### config.mk
export PLATFORM = asap7
export DESIGN_NAME = ir_sequencer
export DESIGN_NICKNAME = d
export VERILOG_FILES = /design/src/rtl/ir_sequencer.sv
export SDC_FILE = /design/constraint.sdc
export NUM_CORES = 1
export LEC_CHECK = 0
export BUFFER_PORTS_ARGS = -buffer_cell BUFx2_ASAP7_75t_R
export CAP_MARGIN = 40
export CORE_MARGIN = 1.5
export CORE_UTILIZATION = 35
export CORNER = TC
export DETAILED_ROUTE_END_ITERATION = 10
export GPL_ROUTABILITY_DRIVEN = 0
export SLEW_MARGIN = 20
export SYNTH_ARGS = -nofsm -noshare
export SYNTH_HDL_FRONTEND = slang
export SYNTH_SLANG_ARGS = --single-unit
### constraint.sdc
# times in ps, capacitances in fF
create_clock -name clock -period 355 [get_ports clock]
set_clock_uncertainty 15 [all_clocks]
set_input_delay 53.25 -clock clock [delete_from_list [all_inputs] [get_ports clock]]
set_output_delay 53.25 -clock clock [all_outputs]
set_load 1 [all_outputs]
### src/rtl/ir_sequencer.sv
// Multi-cycle instruction sequencer: FETCH/DECODE/EXEC/MEM/WB; NOP 3, ALU/store 4, load 5 cycles.
// Strobes are held through im_ready/dm_ready wait states; IRSEQ_STALL_CNT_EN builds the stall_cnt counter.
module ir_sequencer #(
    parameter int          DataSize   = 32,
    parameter int          IMAddrSize = 10,
    parameter int          InsSize    = 64,
    parameter int unsigned IM_BASE    = 'h80
) (
    input  logic                  clock,
    input  logic                  reset,
    input  logic                  start,
    input  logic [15:0]           total_ir,
    input  logic [DataSize-1:0]   ir,
    input  logic                  im_ready,
    input  logic                  dm_ready,
    output logic [IMAddrSize-1:0] IM_address,
    output logic                  enable_im_fetch,
    output logic                  enable_dm_fetch,
    output logic                  enable_dm_write,
    output logic                  enable_reg_read,
    output logic                  enable_alu_execute,
    output logic                  enable_reg_write,
    output logic [DataSize-1:0]   present_ir,
    output logic [1:0]            mux4to1_select,
    output logic [1:0]            writeback_select,
    output logic [1:0]            alu_scr_select1,
    output logic [1:0]            alu_scr_select2,
    output logic [InsSize-1:0]    Ins_cnt,
    output logic                  exe_ir_done,
    output logic                  illegal_ir,
    output logic [15:0]           stall_cnt
);

    typedef enum logic [2:0] {IDLE, FETCH, DECODE, EXEC, MEM, WB, DONE} state_t;

    state_t              r_state;
    state_t              w_state_nxt;
    logic [15:0]         r_pc;
    logic [DataSize-1:0] r_present_ir;
    logic [InsSize-1:0]  r_ins_cnt;
    logic                r_illegal;

    logic w_start_acc, w_latch_ir, w_retire, w_set_illegal, w_last;

    logic [5:0] w_opcode;
    logic [4:0] w_sub5;
    logic [7:0] w_sub8;
    logic w_is_basic, w_basic_ok, w_is_shift, w_is_nop;
    logic w_is_addi, w_is_ori, w_is_xori, w_is_lwi, w_is_swi, w_is_movi;
    logic w_is_ls, w_is_lw, w_is_sw, w_is_load, w_is_store, w_legal;

    assign w_opcode   = r_present_ir[31:26];
    assign w_sub5     = r_present_ir[4:0];
    assign w_sub8     = r_present_ir[7:0];
    assign w_is_basic = (w_opcode == 6'b100000);
    assign w_basic_ok = w_sub5 inside {5'b00000, 5'b00001, 5'b00010, 5'b00011,
                                       5'b00100, 5'b01000, 5'b01001, 5'b01011};
    assign w_is_shift = w_is_basic && (w_sub5 inside {5'b01000, 5'b01001, 5'b01011});
    // NOP is the canonical SRLI r0,r0,0 encoding
    assign w_is_nop   = w_is_basic && (w_sub5 == 5'b01001) && (r_present_ir[24:10] == 15'd0);
    assign w_is_addi  = (w_opcode == 6'b101000);
    assign w_is_ori   = (w_opcode == 6'b101100);
    assign w_is_xori  = (w_opcode == 6'b101011);
    assign w_is_lwi   = (w_opcode == 6'b000010);
    assign w_is_swi   = (w_opcode == 6'b001010);
    assign w_is_movi  = (w_opcode == 6'b100010);
    assign w_is_ls    = (w_opcode == 6'b011100);
    assign w_is_lw    = w_is_ls && (w_sub8 == 8'b0000_0010);
    assign w_is_sw    = w_is_ls && (w_sub8 == 8'b0000_1010);
    assign w_is_load  = w_is_lwi || w_is_lw;
    assign w_is_store = w_is_swi || w_is_sw;
    assign w_legal    = (w_is_basic && w_basic_ok) || w_is_addi || w_is_ori || w_is_xori ||
                        w_is_lwi || w_is_swi || w_is_movi || w_is_lw || w_is_sw;

    assign w_last     = ((r_pc + 16'd1) == total_ir);

    always_comb begin
        w_state_nxt        = r_state;
        w_start_acc        = 1'b0;
        w_latch_ir         = 1'b0;
        w_retire           = 1'b0;
        w_set_illegal      = 1'b0;
        enable_im_fetch    = 1'b0;
        enable_dm_fetch    = 1'b0;
        enable_dm_write    = 1'b0;
        enable_reg_read    = 1'b0;
        enable_alu_execute = 1'b0;
        enable_reg_write   = 1'b0;
        case (r_state)
            IDLE, DONE: begin
                if (start) begin
                    w_start_acc = 1'b1;
                    w_state_nxt = (total_ir == 16'd0) ? DONE : FETCH;
                end
            end
            FETCH: begin
                enable_im_fetch = 1'b1;
                if (im_ready) begin
                    w_latch_ir  = 1'b1;
                    w_state_nxt = DECODE;
                end
            end
            DECODE: begin
                enable_reg_read = 1'b1;
                // An all-zero word is a halt marker, not an illegal instruction
                if (r_present_ir == '0) begin
                    w_state_nxt = DONE;
                end else if (!w_legal) begin
                    w_set_illegal = 1'b1;
                    w_state_nxt   = DONE;
                end else begin
                    w_state_nxt = EXEC;
                end
            end
            EXEC: begin
                enable_alu_execute = 1'b1;
                if (w_is_load || w_is_store) w_state_nxt = MEM;
                else if (w_is_nop)           w_retire    = 1'b1;
                else                         w_state_nxt = WB;
            end
            MEM: begin
                enable_dm_fetch = w_is_load;
                enable_dm_write = w_is_store;
                if (dm_ready) begin
                    if (w_is_load) w_state_nxt = WB;
                    else           w_retire    = 1'b1;
                end
            end
            WB: begin
                enable_reg_write = 1'b1;
                w_retire         = 1'b1;
            end
            default: w_state_nxt = IDLE;
        endcase
        if (w_retire) w_state_nxt = w_last ? DONE : FETCH;
    end

    always_ff @(posedge clock or negedge reset) begin
        if (!reset) begin
            r_state      <= IDLE;
            r_pc         <= '0;
            r_present_ir <= '0;
            r_ins_cnt    <= '0;
            r_illegal    <= 1'b0;
        end else begin
            r_state <= w_state_nxt;
            if (w_start_acc) begin
                r_pc      <= '0;
                r_ins_cnt <= '0;
                r_illegal <= 1'b0;
            end
            if (w_latch_ir)    r_present_ir <= ir;
            if (w_set_illegal) r_illegal    <= 1'b1;
            if (w_retire) begin
                r_pc      <= r_pc + 16'd1;
                r_ins_cnt <= r_ins_cnt + InsSize'(1);
            end
        end
    end

    always_comb begin
        mux4to1_select   = 2'b00;
        writeback_select = 2'b00;
        alu_scr_select1  = 2'b00;
        alu_scr_select2  = 2'b00;
        if (w_is_shift) begin
            alu_scr_select2 = 2'b01;
        end else if (w_is_addi) begin
            mux4to1_select  = 2'b01;
            alu_scr_select2 = 2'b01;
        end else if (w_is_ori || w_is_xori || w_is_lwi || w_is_swi) begin
            mux4to1_select  = 2'b10;
            alu_scr_select2 = 2'b01;
        end else if (w_is_movi) begin
            mux4to1_select  = 2'b11;
            alu_scr_select1 = 2'b01;
            alu_scr_select2 = 2'b01;
        end
        if (w_is_load)       writeback_select = 2'b01;
        else if (w_is_store) writeback_select = 2'b10;
    end

`ifdef IRSEQ_STALL_CNT_EN
    logic [15:0] r_stall_cnt;
    logic        w_stall;

    assign w_stall = ((r_state == FETCH) && !im_ready) || ((r_state == MEM) && !dm_ready);

    always_ff @(posedge clock or negedge reset) begin
        if (!reset) begin
            r_stall_cnt <= '0;
        end else if (w_start_acc) begin
            r_stall_cnt <= '0;
        end else if (w_stall && (r_stall_cnt != 16'hFFFF)) begin
            r_stall_cnt <= r_stall_cnt + 16'd1;
        end
    end

    assign stall_cnt = r_stall_cnt;
`else
    assign stall_cnt = 16'd0;
`endif

    assign IM_address  = IMAddrSize'(IM_BASE + 32'(r_pc));
    assign present_ir  = r_present_ir;
    assign Ins_cnt     = r_ins_cnt;
    assign illegal_ir  = r_illegal;
    assign exe_ir_done = (r_state == DONE);

endmodule

==> results_dict.tcl, run 1 <==
set metrics [dict create \
    grtUsageTotal_pct 8.61 \
    grt_max_degree 65 \
    final_core_util_pct 50.0 \
    yosysSeqAreaShare_pct 37.8 \
    setup.worst_path.end_class "output pin" \
    drt_pass1_iterations 4 \
    syn_area_per_cell_sq_um 0.123 \
    yosys_warnings 1 \
    grt_busiest_layer "M2" \
    maxCapViolCount 0 \
    pre_cts_ws_ps -10.4 \
    layout-drive-gt1-share_pct 40.2 \
    fp.dieH_um 21.2 \
    avgRoutedWirePerCell_um 2.12 \
    p_per_area_nw_per_um2 11500 \
    switching_power_mw 0.716 \
    via_per_inst 6.81 \
    p_sw_share_pct 37.8 \
    clk_transition_reported_paths_ps 15 \
    cts_sinks 116 \
    use_m2_pct 19.3 \
    seq_power_share_pct 22.6 \
    grt_pass1_wl_um 5080 \
    cp-start-kind "flop" \
    synthArstFlopShare_pct 100 \
    grt_overflow 0 \
    hold_class "in -> async" \
    grt_pass1_vias 9735 \
    die_x_um 21.2 \
    pwr-share-clk_pct 23.4 \
    min_period_over_period_pct 108 \
    maxSlewViolCount 0 \
    root_buffer "BUFx4" \
    ios 191 \
    h-tree-depth 4 \
    antenna_left 0 \
    coreArea_sq_um 329 \
    cp_max_fo 5 \
    fmax_mhz 2610 \
    setup_violations 89 \
    cp.arrival_ps 315 \
    outcome "complete, but fails checks" \
    io_buffers 172 \
    diodes 0 \
    rsz0062_at_grt "yes" \
    irDropWorstVdd_v 0.00492 \
    vias 10900 \
    synth_top_area_share_pct 37.8 \
    layout.nets 1502 \
    gr-usage-m3_pct 17.4 \
    post_dp_cell_area_sq_um 146 \
    yosys_register_bits 116 \
    comb_power_share_pct 54.0 \
    tritoncts "built" \
    cts_buffer_depth 2 \
    synth_area_leader_cell "DFFASRHQNx1" \
    dp_hpwl_um 2450 \
    violations "negative setup slack" \
    p_int_mw 1.18 \
    start_util_pct 35.3 \
    cp.required_ps 287 \
    synth_area_leaders "DFFASRHQNx1, AO21x1, NOR2x1, INVx1, OR4x1" \
    syn_inst 948 \
    wl_um 3390 \
    clock_latency_ps 85 \
    hold_viol_final 0 \
    timing.final.crit_period_ps 383 \
    numCtsBuffers 17 \
    p_leak_nw 151 \
    rows 67 \
    ys_types 40 \
    stdcell_count 1596 \
    slew_headroom_pct 46.4 \
    drt_iter0_drc 249 \
    path_class "reg -> out" \
    final_area_sq_um 165 \
    drc 0 \
    tightest_slew_ps 172 \
    syn2layout_area_growth_pct 41.7 \
    grt.m4_usage_pct 3.51 \
    dp.cells 1452 \
    die_area_sq_um 450 \
    p_total_mw 1.90 \
    synth-main-ff-cell "DFFASRHQNx1" \
    setup_ws_ps -28.5 \
    syn_area_sq_um 116 \
]
-- area by class of cell --
type,count,area [sq um]
flip-flops and latches,116,44.0
repair buffers,435,38.4
inverters,144,6.37
clock inverters,9,0.802
well taps,134,3.91
clock buffers,23,4.40
multi-input cells,601,61.0
tie cells,134,5.86
fillers,1721,164
-- power by group through the flow --
stage	logic [mW]	registers, mW	clock network [mW]
after global routing	1.07	0.433	0.463
after global placement	0.816	0.436	0
after floorplan	0.550	0.446	0
after CTS	0.882	0.427	0.449
final	1.02	0.428	0.444
after detailed placement	0.815	0.437	0
-- flip-flops by register name, indices dropped and copies added, names as in the netlist --
register    cells
Ins_cnt        64
illegal_ir      1
present_ir     32
r_pc           16
r_state         3
-- synth_stat cells (2+ instances only) --
cell type,count
AO32x1,2
AND3x1,34
NAND2x1,14
OR2x2,29
DFFASRHQNx1,116
OA21x2,24
OR5x1,18
BUFx3,6
NOR3x1,3
BUFx2,74
OA211x2,10
AND2x2,14
OAI21x1,19
OR3x2,2
NAND3x1,2
AOI21x1,7
AND5x1,26
OR3x1,51
XOR2x2,13
XNOR2x2,7
AND4x1,36
BUFx6f,3
AO21x1,112
AOI211x1,2
NOR2x1,111
INVx2,2
BUFx4f,2
OR4x1,56
INVx1,142
-- what timing repair did --
item	4_1_cts	5_1_grt
pin swaps	22	45
hold buffers	67	0
setup buffers	11	22
setup endpoints to repair	52	91
endpoints found under the hold margin	58	0
gates resized for setup	21	64
cloned	4	10
-- routing by layer --
layer,vias up,share of wire (%),wire length [um]
M1,4110,-,-
M2,5884,37,1250
M3,778,49,1650
M4,101,12,415
M5,0,2.1,71
M6,0,0,0
M7,-,0,0
-- cells by family (layout without fill, tap and decap cells) --
group | after synthesis | count (layout) | share of synthesized area [%]
and+or+nand+nor | 397 | 397 | 32.5
buffers and inverters | 229 | 611 | 11.1
AOI/OAI and AO/OA | 182 | 182 | 15.5
DFF | 116 | 116 | 37.8
xor gates and xnor gates | 21 | 21 | 2.91
other | 2 | 134 | 0.0753
adders and majority gates | 1 | 1 | 0.113
-- final timing paths --
kind | to | cells past startpoint | slack [ps] | startpoint
max | enable_dm_fetch | 6 | -28 | present_ir[30]
min | Ins_cnt[19] | 4 | 7 | reset
max reg2reg | Ins_cnt[37] | 10 | -28 | present_ir[6]
min reg2reg | illegal_ir | 2 | 53 | illegal_ir
max in group asynchronous | Ins_cnt[50] | 4 | 258 | reset
min in group clock | present_ir[18] | 4 | 8 | ir[18]
-- per-stage QoR --
stage	hold WS (ps)	setup TNS [ps]
after detailed placement	51.7	-58.9
after global placement	51.6	-3.44
final	7.28	-1533
after floorplan	17.1	-231
after CTS	3.18	-1093
after global routing	1.79	-2343
-- cell usage in the layout (no fill, tap or decap), types with 3 or more instances in the layout --
cell type    count
OA21x2          24
AND5x1          19
XOR2x2          13
BUFx6f          30
BUFx10          22
AND4x1          36
INVx2            3
OR2x2           29
TIEHIx1        116
OR3x1           50
OA211x2         10
AND2x2          12
INVx1          140
XNOR2x2          7
AO21x1         112
BUFx3          159
BUFx12f          9
NOR2x1         110
AND5x2           7
DFFASRHQNx1    116
OAI21x1         19
OR4x1           56
INVx3            5
AND3x1          31
OR3x2            3
TIELOx1         18
OR5x1           18
NOR3x1           3
AOI21x1          7
BUFx4            3
NAND2x1         13
BUFx2          232
-- critical path, stage by stage (launching register included) --
cell and delay (ps):
DFFASRHQNx1 73, INVx1 24, AND5x2 47, AO21x1 24, BUFx3 20, AND3x1 25
BUFx3 18
Power figures use the tool's default switching activity.
==> run 2, diff against run 1 <==
- CORE_UTILIZATION: 35 -> 55
- PLACE_DENSITY: default -> 0.81
- clock period: 355 -> 430 ps (I/O delays scaled with it)
==> run 2 against run 1 <==
  * The flow now finishes without violations
  * Utilization is 19 points higher
  * Worst setup slack improved by 50 ps
  * Final cell count is 13% lower
  * Critical path depth increased by 2
  * Via count down 7.9%
  * Sequential power decreased by 13%
  * Wire length is 17% lower
  * Hold slack got worse by 2.9 ps
  * Combinational power decreased by 44%
  * Non-clock buffer count shrank 178
  * Critical path type is now reg -> reg
==> results_dict.tcl, run 2 (synthesis results as in run 1) <==
set metrics [dict create \
    outcome "completed" \
    p_leak_nw 113 \
    path_cells "AND2x2, AND5x1, AO21x1, OR3x1, OA21x2, BUFx6f, OR5x1, AO21x1" \
    cts_sinks 116 \
    drt_pass1_iterations 5 \
    irDropWorstVdd_v 0.00392 \
    via_per_inst 7.22 \
    setup.worst_path.end_class "flop" \
    wl_um 2820 \
    fp.dieH_um 17.5 \
    cp.arrival_ps 469 \
    wl_m2_um 952 \
    cp.required_ps 490 \
    setup_violations 0 \
    vias 10000 \
    hold_buffers 34 \
    maxCapViolCount 0 \
    dr_wl_m4_um 377 \
    rows 53 \
    dp_hpwl_um 2080 \
    p_per_area_nw_per_um2 9070 \
    cts_buffer_depth 2 \
    fmax_mhz 2450 \
    final_cell_mix "BUFx2, INVx1, DFFASRHQNx1, TIEHIx1, AO21x1" \
    root_buffer "BUFx4" \
    rsz0062_at_grt "no" \
    io_buffers 172 \
    hold_viol_final 0 \
    avgRoutedWirePerCell_um 2.03 \
    tns_ps 0 \
    cp-start-kind "flop" \
    h-tree-depth 4 \
    grtUsageTotal_pct 10.9 \
    crit_top_cell "AO21x1" \
    min_path_cells 3 \
    worstHoldStart "ir[15]" \
    layout-drive-gt1-share_pct 30.7 \
    ios 191 \
    syn2layout_area_growth_pct 23.7 \
    reg2regPathDepth 8 \
    worstReg2RegEnd "Ins_cnt[40]" \
    numCtsBuffers 17 \
    antenna_left 0 \
    timing.final.crit_period_ps 409 \
    critPathMaxStageDelay_ps 72 \
    drc 0 \
    slowest_stage "DFFASRHQNx1" \
    layout_commonest_cell "BUFx2" \
    grt_overflow 0 \
    largest_register_ffs 64 \
    min_to "present_ir[15]" \
    drt_iter0_drc 288 \
    setup_ws_ps 21.3 \
    tightest_slew_ps 133 \
    final_area_sq_um 144 \
    start_util_pct 55.9 \
    cts_resized 0 \
    r2r_start "present_ir[31]" \
    tritoncts "built" \
    min_period_over_period_pct 95.1 \
    die_area_sq_um 308 \
    path_class "reg -> reg" \
    grt_pass1_wl_um 4380 \
    cp_max_fo 15 \
    clk_transition_reported_paths_ps 15 \
    pre_cts_ws_ps 31.1 \
    clock_latency_ps 83 \
    coreArea_sq_um 208 \
    p_total_mw 1.30 \
    reg2reg_slack_ps 21 \
    wl_m3_um 1400 \
    cts_setup_buffers 0 \
    die_x_um 17.5 \
    grt_max_degree 65 \
    slew_headroom_pct 58.6 \
    hold_class "in -> reg" \
    maxSlewViolCount 0 \
    layout.nets 1324 \
    grt_pass1_vias 8853 \
    diodes 0 \
    post_dp_cell_area_sq_um 135 \
]
==> run 2: cell types whose count changed in the layout (fill, tap and decap cells not counted), moves of 3 or more <==
cell,before,now
BUFx6f,30,7
AND5x2,7,0
BUFx3,159,31
BUFx12f,9,0
AND3x1,31,34
BUFx2,232,218
AND5x1,19,26
==> run 2: per-stage QoR <==
| stage | hold slack, ps | std cells | util (%) |
|---|---|---|---|
| 2_1_floorplan | 28.3 | 1080 | - |
| 3_3_place_gp | 53.5 | 1310 | 64.8 |
| 3_5_place_dp | 54.6 | 1312 | 65.1 |
| 4_1_cts | 0.197 | 1376 | 68.8 |
| 5_1_grt | -0.0918 | 1388 | 69.2 |
| 6_report | 4.36 | 1388 | 69.2 |
==> run 2: final cells by class <==
class	instances	area, sq um
Inverter	144	6.33
Fill cell	1069	64.1
Tap cell	106	3.09
Sequential cell	116	44.0
Multi-Input combinational cell	601	59.3
Tie cell	134	5.86
Clock inverter	6	0.481
Timing Repair Buffer	257	20.2
Clock buffer	24	4.61
==> run 2: per-layer routing <==
layer	part of all wire, %	track usage (%)
M2	34	24.5
M3	50	22.0
M4	13	3.93
M5	3.3	2.69
M6	0	0
M7	0	0
==> run 2: power by group <==
part / internal (mW) / leakage (nW) / switching (mW)
sequential: 0.305 / 17.4 / 0.0689
clock: 0.224 / 7.34 / 0.137
combinational: 0.259 / 88.4 / 0.310
total: 0.788 / 113 / 0.515
==> run 2: how the worst max path moves through the flow <==
stage                   startpoint                 end  slack (ps)
finish              present_ir[31]         Ins_cnt[40]          21
global route        present_ir[27]  alu_scr_select2[0]          11
CTS                  present_ir[6]     enable_dm_fetch          23
detailed placement  present_ir[31]         Ins_cnt[40]          31
global placement    present_ir[31]         Ins_cnt[42]          39
floorplan                  r_pc[7]          r_state[1]          37
==> run 2: critical path, delay by kind of cell (launching register included) <==
family | cells | cell delay [ps]
buffers and inverters | 1 | 35
AO/OA/AOI/OAI | 3 | 107
flip-flops | 1 | 72
AND/OR/NAND/NOR | 4 | 163
==> run 3, diff against run 2 <==
==> constraint.sdc (replaced) <==
# times in ps, capacitances in fF
create_clock -name clock -period 430 [get_ports clock]
set_clock_uncertainty 15 [all_clocks]
set_input_delay 0 -clock clock [delete_from_list [all_inputs] [get_ports clock]]
set_output_delay 0 -clock clock [all_outputs]
set_load 1 [all_outputs]
==> run 3 against run 2 <==
  * The flow now finishes with violations (negative hold slack)
  * Total power increased by 9.5%
  * Die area unchanged
  * Clock power down 2%
  * Via count increased by 14%
  * First-iteration DRC count is 7.6% higher
  * Critical path depth up 1
  * Sequential power up 2%
  * Largest cell class unchanged
==> results_dict.tcl, run 3 (synthesis results as in run 1) <==
set metrics [dict create \
    syn2layout_area_growth_pct 32.2 \
    coreArea_sq_um 208 \
    timing.final.crit_period_ps 423 \
    p_sw_share_pct 43.2 \
    via_per_inst 7.51 \
    reg2reg_slack_ps 7 \
    outcome "complete, but fails checks" \
    grt_max_degree 81 \
    antenna_left 0 \
    r2r_start "present_ir[30]" \
    crit_start "present_ir[30]" \
    final_cell_mix "BUFx2, INVx1, DFFASRHQNx1, TIEHIx1" \
    cp.arrival_ps 473 \
    hold_viol_final 1 \
    cts_buffer_depth 2 \
    tightest_slew_ps 190 \
    numCtsBuffers 17 \
    tritoncts "built" \
    diodes 0 \
    crit_end "r_state[1]" \
    maxCapViolCount 0 \
    h-tree-depth 4 \
    post_dp_cell_area_sq_um 135 \
    grt_overflow 0 \
    layout-drive-gt1-share_pct 37.3 \
    grt_pass1_vias 10200 \
    layout_commonest_cell "BUFx2" \
    cp-start-kind "flop" \
    layout.nets 1454 \
    setup.worst_path.end_class "flop" \
    whs_ps -0.106 \
    switching_power_mw 0.616 \
    avgRoutedWirePerCell_um 2.38 \
    die_x_um 17.5 \
    largest_register_ffs 64 \
    p_int_mw 0.811 \
    ios 191 \
    tns_ps 0 \
    start_util_pct 55.9 \
    min_period_over_period_pct 98.3 \
    io_buffers 172 \
    grt_pass1_wl_um 5410 \
    p_leak_nw 122 \
    rows 53 \
    cp.required_ps 480 \
    fmax_mhz 2370 \
    worstReg2RegEnd "r_state[1]" \
    clk_transition_reported_paths_ps 18 \
    reg2regPathDepth 9 \
    dp_hpwl_um 2090 \
    hold_class "in -> async" \
    pwr-share-clk_pct 24.8 \
    fp.dieH_um 17.5 \
    cts_sinks 116 \
    root_buffer "BUFx4" \
    grtUsageTotal_pct 13.8 \
    setup_violations 0 \
    seq_power_share_pct 26.8 \
    comb_power_share_pct 48.5 \
    p_per_area_nw_per_um2 9280 \
    wl_um 3610 \
    irDropWorstVdd_v 0.00420 \
    vias 11400 \
    die_area_sq_um 308 \
    path_class "reg -> reg" \
    drc 0 \
    maxSlewViolCount 0 \
    final_area_sq_um 154 \
    violations "negative hold slack" \
    drt_iter0_drc 310 \
    cp_max_fo 40 \
    slew_headroom_pct 40.6 \
    rsz0062_at_grt "no" \
    clock_latency_ps 87 \
    drt_pass1_iterations 4 \
]
==> run 3: cell type report <==
class,count,area [sq um]
flip-flops and latches,116,44.0
clock inverters,15,2.14
fillers,944,54.2
tie cells,134,5.86
multi-input cells,601,59.5
well taps,106,3.09
inverters,144,6.33
clock buffers,17,3.37
repair buffers,387,29.5
==> run 3: per-layer routing <==
layer  track usage (%)  share of wire, %  wire (um)  vias to the layer above
M3                29.9                52       1860                     1293
M7                   0                 0          0                        -
M1                   -                 -          -                     4014
M5                4.38               5.2        187                        0
M6                   0                 0          0                        0
M2                27.7                29       1040                     5908
M4                4.90                14        520                      205
==> run 3: worst max-delay path, cell delays in order (launching register included) <==
cell         delay [ps]
DFFASRHQNx1          80
INVx1                25
AND5x2               41
AO21x2               31
OR3x1                40
OAI21x1              24
BUFx12               35
AND4x2               50
OA21x2               24
BUFx2                17
==> run 3: what timing repair did <==
action | in CTS | in global routing
gates resized for setup | 0 | 3
endpoints found under the hold margin | 132 | 0
setup buffers | 0 | 3
hold buffers | 176 | 0
setup endpoints to repair | 0 | 3
==> run 3: power by group through the flow <==
stage,clock network (mW),logic (mW),registers [mW]
2_1_floorplan,0,0.435,0.368
3_3_place_gp,0,0.548,0.375
3_5_place_dp,0,0.554,0.377
4_1_cts,0.347,0.640,0.372
5_1_grt,0.363,0.711,0.384
6_report,0.353,0.692,0.382
==> run 3: worst min path at each step <==
stage,depth (start not counted),end,from,slack (ps)
3_3_place_gp,2,present_ir[17],ir[17],9
2_1_floorplan,0,Ins_cnt[0],reset,-36
5_1_grt,7,present_ir[18],ir[18],2
6_report,6,Ins_cnt[51],reset,-0.1
3_5_place_dp,1,Ins_cnt[60],reset,5
4_1_cts,7,present_ir[17],ir[17],2
==> run 3: through the flow <==
| step | hold WS (ps) | util, % | power, mW | setup slack [ps] | std cells |
|---|---|---|---|---|---|
| 6_report | -0.106 | 73.9 | 1.43 | 7.17 | 1520 |
| 5_1_grt | 1.79 | 73.9 | 1.46 | 1.88 | 1520 |
| 3_5_place_dp | 4.56 | 64.8 | 0.931 | 27.3 | 1308 |
| 2_1_floorplan | -36.2 | - | 0.803 | 37.4 | 1080 |
| 4_1_cts | 2.29 | 73.7 | 1.36 | 12.2 | 1516 |
| 3_3_place_gp | 9.49 | 64.7 | 0.924 | 37.0 | 1307 |
